**src/rtl/adc_serial_responder.sv**
```systemverilog
// Slave end of a cs_n/adclk/sdo serial ADC link; pin-to-sdo latency is 3 clk cycles.
// Define ADC_RESP_RAMP_EN to send an incrementing ramp instead of the sample holding register.
module adc_serial_responder #(
  parameter int DATA_W    = 16,
  parameter int LEAD_CLKS = 2
) (
  input  logic              clk,
  input  logic              rst_n,
  input  logic              cs_n,
  input  logic              adclk,
  input  logic [DATA_W-1:0] sample_data,
  input  logic              sample_valid,
  output logic              sdo,
  output logic              sdo_oe,
  output logic              busy,
  output logic              frame_done,
  output logic              frame_abort,
  output logic              stale
);
  localparam int CNT_W = (DATA_W > 1) ? $clog2(DATA_W) : 1;

  typedef enum logic [1:0] {IDLE, LEAD, SHIFT, TAIL} state_t;

  state_t            state, state_n;
  logic [2:0]        cs_sync, ad_sync;
  logic              cs_fall, cs_rise, ad_fall;
  logic [DATA_W-1:0] shreg, shreg_n, load_val;
  logic [CNT_W-1:0]  bit_cnt, bit_n;
  logic [2:0]        lead_cnt, lead_n;
  logic              sdo_n, oe_n, done_n, abort_n, stale_n;
  logic              fresh, fresh_n;

  // [0],[1] are the synchroniser pair, [2] is the delayed copy for edge detection
  always_ff @(posedge clk) begin
    if (!rst_n) begin
      cs_sync <= 3'b111;
      ad_sync <= 3'b111;
    end else begin
      cs_sync <= {cs_sync[1:0], cs_n};
      ad_sync <= {ad_sync[1:0], adclk};
    end
  end

  assign cs_fall = cs_sync[2] & ~cs_sync[1];
  assign cs_rise = ~cs_sync[2] & cs_sync[1];
  assign ad_fall = ad_sync[2] & ~ad_sync[1];

`ifdef ADC_RESP_RAMP_EN
  logic [DATA_W-1:0] ramp;

  always_ff @(posedge clk) begin
    if (!rst_n)      ramp <= '0;
    else if (done_n) ramp <= ramp + DATA_W'(1);
  end

  assign load_val = ramp;
`else
  logic [DATA_W-1:0] hold;

  always_ff @(posedge clk) begin
    if (!rst_n)            hold <= '0;
    else if (sample_valid) hold <= sample_data;
  end

  // Same-cycle sample_valid bypasses the holding register at frame start
  assign load_val = sample_valid ? sample_data : hold;
`endif

  always_comb begin
    state_n = state;
    shreg_n = shreg;
    bit_n   = bit_cnt;
    lead_n  = lead_cnt;
    sdo_n   = sdo;
    oe_n    = sdo_oe;
    done_n  = 1'b0;
    abort_n = 1'b0;
    stale_n = stale;
    fresh_n = fresh | sample_valid;
    case (state)
      IDLE: begin
        sdo_n = 1'b0;
        oe_n  = 1'b0;
        if (cs_fall) begin
          shreg_n = load_val;
          stale_n = ~(fresh | sample_valid);
          fresh_n = 1'b0;
          oe_n    = 1'b1;
          if (LEAD_CLKS > 0) begin
            lead_n  = '0;
            state_n = LEAD;
          end else begin
            sdo_n   = load_val[DATA_W-1];
            bit_n   = '0;
            state_n = SHIFT;
          end
        end
      end
      LEAD: begin
        if (cs_rise) begin
          abort_n = 1'b1;
          sdo_n   = 1'b0;
          oe_n    = 1'b0;
          state_n = IDLE;
        end else if (ad_fall) begin
          lead_n = lead_cnt + 3'd1;
          if (({1'b0, lead_cnt} + 4'd1) == 4'(LEAD_CLKS)) begin
            sdo_n   = shreg[DATA_W-1];
            bit_n   = '0;
            state_n = SHIFT;
          end
        end
      end
      SHIFT: begin
        if (cs_rise) begin
          abort_n = 1'b1;
          sdo_n   = 1'b0;
          oe_n    = 1'b0;
          state_n = IDLE;
        end else if (ad_fall) begin
          if (bit_cnt == CNT_W'(DATA_W - 1)) begin
            sdo_n   = 1'b0;
            state_n = TAIL;
          end else begin
            shreg_n = {shreg[DATA_W-2:0], 1'b0};
            sdo_n   = shreg[DATA_W-2];
            bit_n   = bit_cnt + CNT_W'(1);
          end
        end
      end
      TAIL: begin
        sdo_n = 1'b0;
        oe_n  = 1'b1;
        if (cs_rise) begin
          done_n  = 1'b1;
          oe_n    = 1'b0;
          state_n = IDLE;
        end
      end
      default: state_n = IDLE;
    endcase
`ifdef ADC_RESP_RAMP_EN
    stale_n = 1'b0;
`endif
  end

  always_ff @(posedge clk) begin
    if (!rst_n) begin
      state       <= IDLE;
      shreg       <= '0;
      bit_cnt     <= '0;
      lead_cnt    <= '0;
      sdo         <= 1'b0;
      sdo_oe      <= 1'b0;
      frame_done  <= 1'b0;
      frame_abort <= 1'b0;
      stale       <= 1'b0;
      fresh       <= 1'b0;
    end else begin
      state       <= state_n;
      shreg       <= shreg_n;
      bit_cnt     <= bit_n;
      lead_cnt    <= lead_n;
      sdo         <= sdo_n;
      sdo_oe      <= oe_n;
      frame_done  <= done_n;
      frame_abort <= abort_n;
      stale       <= stale_n;
      fresh       <= fresh_n;
    end
  end

  assign busy = (state != IDLE);

endmodule
```
**config.mk**
```make
export PLATFORM = ihp-sg13g2
export DESIGN_NAME = adc_serial_responder
export DESIGN_NICKNAME = d
export VERILOG_FILES = /design/src/rtl/adc_serial_responder.sv
export SDC_FILE = /design/constraint.sdc
export NUM_CORES = 1
export LEC_CHECK = 0
export ABC_AREA = 1
export BUFFER_PORTS_ARGS = -buffer_cell sg13g2_buf_2
export CAP_MARGIN = 20
export CORE_MARGIN = 20
export CORE_UTILIZATION = 52
export DETAILED_ROUTE_END_ITERATION = 8
export GPL_ROUTABILITY_DRIVEN = 0
export PLACE_DENSITY = 0.75
export SYNTH_ARGS = -nofsm -noshare
export SYNTH_HDL_FRONTEND = slang
export SYNTH_SLANG_ARGS = --single-unit
```
**constraint.sdc**
```tcl
create_clock -name clk -period 1.8 [get_ports clk]
set_input_delay 0.27 -clock clk [delete_from_list [all_inputs] [get_ports clk]]
set_output_delay 0.27 -clock clk [all_outputs]
set_load 0.005 [all_outputs]
```
==> results of run 1 <==
## layout by cell type (no fill, tap or decap)
master,count
a21oi_1,26
buf_2,27
tiehi,53
a22oi_1,1
nor2_1,19
a21oi_2,1
inv_2,2
nor2_2,5
buf_4,9
dfrbpq_1,53
nor2b_2,1
nand3_1,3
nand2_2,2
nand4_1,1
and2_1,15
o21ai_1,24
nor3_2,1
nor3_1,5
nand2b_1,7
buf_1,16
inv_4,1
nand2_1,36
mux2_1,15
nor2b_1,35
inv_1,14
## registers in the layout, summed over array words and instances (netlist names), 2 cells and up
name	flops
ad_sync	3
bit_cnt	4
cs_sync	3
hold	16
lead_cnt	3
shreg	16
state	2
## report_power, final
group	internal, mW	switching [mW]
logic	0.222	0.321
clock network	0.189	0.244
registers	1.73	0.0404
total	2.14	0.606
## kinds of logic (layout without fill, tap and decap cells)
kind of cell / Yosys count / count (layout) / share of synthesized area (%)
simple gates: 130 / 130 / 23.5
other cells: 1 / 53 / 0.154
compound gates: 52 / 52 / 10.2
mux: 15 / 15 / 5.78
flops: 53 / 53 / 55.2
buf+inv: 27 / 69 / 5.21
## routing by layer
layer / vias to the layer above / share of wire [%] / GRT usage, %
Metal3: 17 / 43 / 8.36
Metal4: 0 / 1.2 / 0
Metal2: 791 / 55 / 14.1
Metal5: - / 0 / 0
Metal1: 1075 / - / -
## path summary, 6_finish.rpt
path | end | cells past startpoint
worst min-delay path | cs_sync[0] | 2
worst min register to register | cs_sync[1] | 1
worst max-delay path | shreg[15] | 9
worst max register to register | shreg[15] | 9
## final cells by class
| type | count | area (µm²) |
|---|---|---|
| Clock inverter | 3 | 16.3 |
| Multi-Input combinational cell | 197 | 1860 |
| Tie cell | 53 | 385 |
| Inverter | 14 | 85.3 |
| Clock buffer | 9 | 131 |
| Sequential cell | 53 | 2600 |
| Timing Repair Buffer | 43 | 361 |
| Fill cell | 471 | 3150 |
## stage by stage
step,setup WS (ns),util (%)
2_1_floorplan,0.802,-
3_3_place_gp,0.617,61.6
3_5_place_dp,0.566,61.6
4_1_cts,0.541,63.3
5_1_grt,0.382,63.3
6_report,0.533,63.3
==> impl_metrics.yaml, run 1 <==
status:
  status: "finished clean"
run:
  drv_cap: 0
finish:
  antennaDiodeCount: 0
  final_cells: 372
  area_growth_pct: 15.4
  fin_area_um2: 5430
  layout-drive-gt1-share_pct: 13.2
  nNetsFinal: 392
setup_path:
  slowest_delay_ns: 0.23
  crit_buf_inv: 4
  crit_chain: "nor2_1, inv_1, nor2_1, inv_2, nand2_2, buf_1, buf_1, nand2_1, nor2b_1"
  startpoint_type: "flop"
  cp-startpoint: "state[1]"
  regToRegSetupSlack_ns: 0.53
  timing.rr.start: "state[1]"
  slowest_stage: "dfrbpq_1"
  worstPathArrival_ns: 1.38
  path_delay_family: "simple AND/OR/NAND/NOR gates"
  path_max_fanout: 8
  critPathRequiredTime_ns: 1.92
  crit_type: "flop to flop"
  cp-end-kind: "flop"
drt:
  wirelength_um: 6720
  drt_first_iter_violations: 108
  ant_nets: 0
  wl_metal3_um: 2910
  wl_per_cell_um: 18.1
  dr.pass1.iters: 4
  metal4WireLength_um: 78
  wl_metal2_um: 3730
  vias_per_cell: 5.06
  vias: 1883
  drcViolationCount: 0
placed_design:
  placed_area_um2: 5280
  portBuffers: 26
  dp.cells: 360
  hpwlAfterDp_um: 5240
logic_synthesis:
  synthTopCellsByCount: "dfrbpq_1, nand2_1, nor2b_1"
  syn-instance-count: 278
  ys.flop_type: "dfrbpq_1"
  synth_top_area_cell: "dfrbpq_1"
  synth_top_cell_area_share_pct: 55.2
  yosysSeqAreaShare_pct: 55.2
  postSynthAreaPerCell_um2: 16.9
  syn_area_um2: 4700
  synth.area.top_cells: "dfrbpq_1, nor2b_1, mux2_1"
  synth_most_common_cell: "dfrbpq_1"
  ys_ff_latch: 53
  yosysUniqueCellTypes: 26
  yosysWarnings: 1
grt:
  grt_max_degree: 9
  grt_pass1_vias: 1947
  antenna_found_initial: 0
  grt_pass1_wl_um: 11100
  grt_overflow: 0
  grt_use_total_pct: 5.45
clocking:
  post_cts.repair.setup_buffers: 0
  clock_latency_ns: 0.23
  cts_root_buffer: "buf_4"
  cts_hold_buffers: 0
  cts_resized: 0
  cts_inserted_buffers: 9
  clock_sinks: 53
  clkTransAtPathRegs_ns: 0.05
  cts_buffer_depth: 2
  cts_max_level: 3
  tritoncts: "done"
die:
  die_area_um2: 18300
  taps: 0
  start_util_pct: 54.8
  num_rows: 24
  die_height_um: 135
  core_area_um2: 8580
  die-width_um: 135
  pin_count: 27
power:
  ir_drop_mv: 5.17
  p_total_mw: 2.74
  powerDensity_nw_per_um2: 505
  total_leakage_power_nw: 216
sta:
  hold_viol: 0
  drv_fanout: 0
  finalSetupViolCount: 0
  worstMarginPinSlew_ns: 0.246
  timing.max_slew.rel_slack_pct: 90.2
  fmax_ghz: 0.789
  whs_ns: 0.194
  rsz0062_at_grt: "false"
  min_period_ns: 1.27
  period_share_pct: 70.4
  skew_ns: 0.00182
  setup_tns_ns: 0
  maxSlewViolCount: 0
hold_path:
  hold_path_class: "input port to flop"
  hp-start: "cs_n"
No activity file was read; power rests on OpenSTA's default activity.
==> inputs of run 2 (changes only) <==
- clock period: 1.8 -> 1.2 ns (I/O delays scaled with it)
==> impl_metrics.yaml, run 2 (synthesized netlist as in run 1, its figures left out) <==
status:
  status: "finished clean"
sta:
  whs_ns: 0.102
  fmax_ghz: 0.923
  hold_viol: 0
  setup_ws_ns: 0.117
  timing.max_slew.rel_slack_pct: 93.0
  min_period_ns: 1.08
  worstMarginPinSlew_ns: 0.177
  drv_fanout: 0
  setup_tns_ns: 0
  maxSlewViolCount: 0
  rsz0062_at_grt: "true"
  period_share_pct: 90.3
  finalSetupViolCount: 0
  skew_ns: 0.00818
die:
  pin_count: 27
  core_area_um2: 8580
  die-width_um: 135
  die_area_um2: 18300
  start_util_pct: 54.8
  die_height_um: 135
  taps: 0
  num_rows: 24
setup_path:
  slowest_stage: "dfrbpq_1"
  path_common_cell: "nand2_1"
  worstPathArrival_ns: 1.20
  cp-end-kind: "flop"
  critPathRequiredTime_ns: 1.32
  path_max_fanout: 4
  regToRegSetupSlack_ns: 0.12
  path_delay_family: "simple AND/OR/NAND/NOR gates"
  crit_chain: "inv_1, nor2_2, buf_2, nand2_1, nand2_1, nand2_2, nand3_1, nand2_1, nand2_1, nor2_1"
  crit_type: "flop to flop"
  crit_buf_inv: 2
  slowest_delay_ns: 0.22
  startpoint_type: "flop"
drt:
  ant_nets: 0
  vias_per_cell: 5.02
  wl_per_cell_um: 18.8
  wl_metal3_um: 2980
  metal4WireLength_um: 129
  wl_metal2_um: 3950
  drcViolationCount: 0
  dr.pass1.iters: 4
  wirelength_um: 7060
  drt_first_iter_violations: 110
  vias: 1887
finish:
  antennaDiodeCount: 0
  seqCellArea_um2: 2600
  reg_top3: "hold: 16 flops, shreg: 16 flops, bit_cnt: 4 flops"
  area_growth_pct: 16.5
  final_util_pct: 63.9
  final_common_cell: "tiehi"
  fillers: 451
  layout_common_cells: "tiehi, dfrbpq_1, nor2b_1, nand2_1, buf_2"
  nNetsFinal: 396
  multiInputGateArea_um2: 1870
  layout-drive-gt1-share_pct: 15.4
  fin_area_um2: 5480
  final_cells: 376
clocking:
  cts_hold_buffers: 0
  clkTransAtPathRegs_ns: 0.05
  clock_sinks: 53
  cts_buffer_depth: 2
  clock_latency_ns: 0.24
  cts_inserted_buffers: 9
  cts_max_level: 3
  cts_root_buffer: "buf_4"
  tritoncts: "done"
power:
  combPwrFrac_pct: 20.5
  p_sw_mw: 0.932
  p_total_mw: 4.17
  ir_drop_mv: 5.27
  netSwitchingFraction_pct: 22.4
  intPower_mw: 3.23
  total_leakage_power_nw: 216
  powerDensity_nw_per_um2: 760
  clkPwrFrac_pct: 15.7
  pwr-share-seq_pct: 63.8
placed_design:
  hpwlAfterDp_um: 5490
  placed_area_um2: 5300
  dp.cells: 362
  portBuffers: 26
  pre_cts_ws_ns: 0.0755
grt:
  grt_overflow: 0
  grt_pass1_wl_um: 11300
  grt_use_total_pct: 5.62
  grt_pass1_vias: 1960
  grt_max_degree: 9
  antenna_found_initial: 0
run:
  drv_cap: 0
hold_path:
  hold_path_class: "input port to flop"
==> run 2: layout make-up <==
class	instances	area share, %
multi-input cells	197	34.1
flip-flops and latches	53	47.4
inverters	14	1.56
clock inverters	3	0.298
clock buffers	9	2.38
tie cells	53	7.02
repair buffers	47	7.28
==> run 2: per-layer routing <==
layer	global-route usage [%]	vias to the layer above	share of wire [%]
Metal1	-	1085	-
Metal2	14.6	776	56
Metal3	8.60	26	42
Metal4	0	0	1.8
Metal5	0	-	0
==> run 2: worst paths after layout <==
| check | cells after the start | start | end |
|---|---|---|---|
| max | 10 | state[0] | state[1] |
| min | 2 | adclk | ad_sync[0] |
| max reg2reg | 10 | state[0] | state[1] |
| min reg2reg | 1 | cs_sync[0] | cs_sync[1] |
==> run 2: power by group through the flow <==
stage | logic (mW) | registers (mW) | clock network, mW
floorplan | 0.641 | 2.67 | 0
global placement | 0.794 | 2.68 | 0
detailed placement | 0.809 | 2.69 | 0
CTS | 0.812 | 2.65 | 0.677
global route | 0.950 | 2.67 | 0.741
finish | 0.853 | 2.66 | 0.654
==> run 2: what timing repair did <==
action | 4_1_cts | 5_1_grt
hold endpoints to repair | 0 | 0
setup buffers | 0 | 2
gates resized for setup | 0 | 6
endpoints found under the setup margin | 0 | 17
==> inputs of run 3 (changes only) <==
- ABC_AREA: 1 -> unset
- PLACE_DENSITY: 0.75 -> 0.74
==> impl_metrics.yaml, run 3 <==
drt:
  wirelength_um: 7380
  dr.pass1.iters: 4
  vias: 1968
  vias_per_cell: 5.28
  wl_per_cell_um: 19.8
  drcViolationCount: 0
  ant_nets: 0
  drt_first_iter_violations: 81
grt:
  antenna_found_initial: 0
  grt_pass1_wl_um: 12500
  grt_pass1_vias: 2116
  grt_max_degree: 9
  grt_overflow: 0
  grt_use_total_pct: 5.69
die:
  taps: 0
  pin_count: 27
  core_area_um2: 8750
  die_area_um2: 18700
  start_util_pct: 55.8
  die_height_um: 137
  num_rows: 24
  die-width_um: 137
sta:
  setup_tns_ns: 0
  whs_ns: 0.106
  rsz0062_at_grt: "false"
  hold_viol: 0
  maxSlewViolCount: 0
  timing.max_slew.rel_slack_pct: 89.7
  skew_ns: 0.00836
  min_period_ns: 1.10
  worstMarginPinSlew_ns: 0.257
  fmax_ghz: 0.912
  setup_ws_ns: 0.104
  drv_fanout: 0
  period_share_pct: 91.4
  finalSetupViolCount: 0
clocking:
  clock_sinks: 53
  clock_latency_ns: 0.23
  cts_root_buffer: "buf_4"
  clkTransAtPathRegs_ns: 0.05
  cts_inserted_buffers: 9
  cts_hold_buffers: 0
  cts_buffer_depth: 2
  tritoncts: "done"
  cts_max_level: 3
hold_path:
  hold_path_class: "input port to flop"
  hold_depth: 2
  hp-start: "adclk"
  min_to: "ad_sync[0]"
setup_path:
  regToRegSetupSlack_ns: 0.10
  worstPathArrival_ns: 1.21
  path_common_cell: "buf_2"
  rr_endpoint: "shreg[9]"
  startpoint_type: "flop"
  timing.rr.start: "state[1]"
  cp-end-kind: "flop"
  path_max_fanout: 8
  critPathRequiredTime_ns: 1.31
  crit_type: "flop to flop"
  reg2regPathDepth: 6
  slowest_delay_ns: 0.24
  slowest_stage: "dfrbpq_1"
  crit_chain: "nor2b_1, buf_2, buf_2, nor2_1, nor3_1, mux2_1"
finish:
  nNetsFinal: 393
  area_growth_pct: 16.9
  fin_area_um2: 5710
  final_cells: 373
  layout_common_cells: "dfrbpq_1, tiehi, nor2_1, and2_1, buf_2"
  layout-drive-gt1-share_pct: 13.4
  reg_top3: "hold: 16 flops, shreg: 16 flops, bit_cnt: 4 flops"
  final_util_pct: 65.2
  antennaDiodeCount: 0
logic_synthesis:
  synthTopCellsByCount: "dfrbpq_1, nor2_1, and2_1"
  synth.area.top_cells: "dfrbpq_1, mux2_1, and2_1"
  yosysWarnings: 1
  syn-instance-count: 272
  synth_top_cell_area_share_pct: 53.2
  yosysUniqueCellTypes: 30
  yosysSeqAreaShare_pct: 53.2
  synth_most_common_cell: "dfrbpq_1"
  syn_area_um2: 4880
  ys.flop_type: "dfrbpq_1"
  synth_top_area_cell: "dfrbpq_1"
  ys_ff_latch: 53
  postSynthAreaPerCell_um2: 17.9
power:
  combPwrFrac_pct: 6.6
  pwr-share-seq_pct: 73.6
  netSwitchingFraction_pct: 15.0
  total_leakage_power_nw: 216
  p_total_mw: 3.32
  powerDensity_nw_per_um2: 582
  clkPwrFrac_pct: 19.9
  ir_drop_mv: 4.31
  p_sw_mw: 0.497
  intPower_mw: 2.83
run:
  drv_cap: 0
placed_design:
  pre_cts_ws_ns: 0.0717
  dp.cells: 361
  placed_area_um2: 5560
  hpwlAfterDp_um: 5750
  portBuffers: 26
status:
  status: "finished clean"
run 3: changes by cell type after synthesis, moves of 14 or more:
| cell | delta |
|---|---|
| nand2_1 | -28 |
| a21oi_1 | -15 |
| nor3_1 | +14 |
| nor2_1 | +20 |
| and2_1 | +19 |
| nor2b_1 | -30 |
| o21ai_1 | -14 |
run 3: repair_timing:
action                                  in CTS  in global routing
endpoints found under the setup margin       0                  2
gates resized for setup                      0                  1
setup buffers                                0                  0
run 3: logic make-up (layout without fill, tap and decap cells):
family | after synthesis | count (layout) | share of synthesized area (%)
other | 1 | 53 | 0.149
DFF | 53 | 53 | 53.2
muxes | 33 | 33 | 12.5
AOI/OAI and AO/OA | 26 | 26 | 5.28
buffers and inverters | 23 | 72 | 4.68
and+or+nand+nor | 136 | 136 | 24.2
run 3: worst max-delay path, delay by kind of cell, from the launching register on:
kind	cells	cell delay, ns
buffers and inverters	2	0.28
muxes	1	0.13
and+or+nand+nor	3	0.32
DFF	1	0.24
run 3: layout make-up:
cell class	count	area, µm²
Clock inverter	3	16.3
Multi-Input combinational cell	195	2050
Fill cell	452	3050
Tie cell	53	385
Inverter	8	43.5
Sequential cell	53	2600
Timing Repair Buffer	52	486
Clock buffer	9	131
run 3: how the worst max path moves through the flow:
| stage | start | to | slack [ns] | cells past startpoint |
|---|---|---|---|---|
| after detailed placement | state[1] | shreg[9] | 0.07 | 6 |
| after floorplan | state[0] | shreg[10] | 0.20 | 5 |
| after CTS | state[1] | shreg[9] | 0.05 | 6 |
| final | state[1] | shreg[9] | 0.10 | 6 |
| after global routing | state[1] | shreg[13] | 0.01 | 6 |
| after global placement | state[0] | shreg[12] | 0.14 | 5 |
run 3: power groups by stage:
stage | Clock, mW | Sequential, mW | Combinational [mW]
2_1_floorplan | 0 | 2.47 | 0.158
3_3_place_gp | 0 | 2.48 | 0.214
3_5_place_dp | 0 | 2.48 | 0.217
4_1_cts | 0.682 | 2.44 | 0.218
5_1_grt | 0.742 | 2.44 | 0.244
6_report | 0.660 | 2.44 | 0.218
run 3: routing by layer:
layer	vias to the layer above	share of wire [%]	wire length (µm)	global-route usage, %
Metal5	-	0	0	0
Metal4	0	1.7	125	0.147
Metal3	12	46	3410	9.30
Metal2	851	52	3840	13.9
Metal1	1105	-	-	-
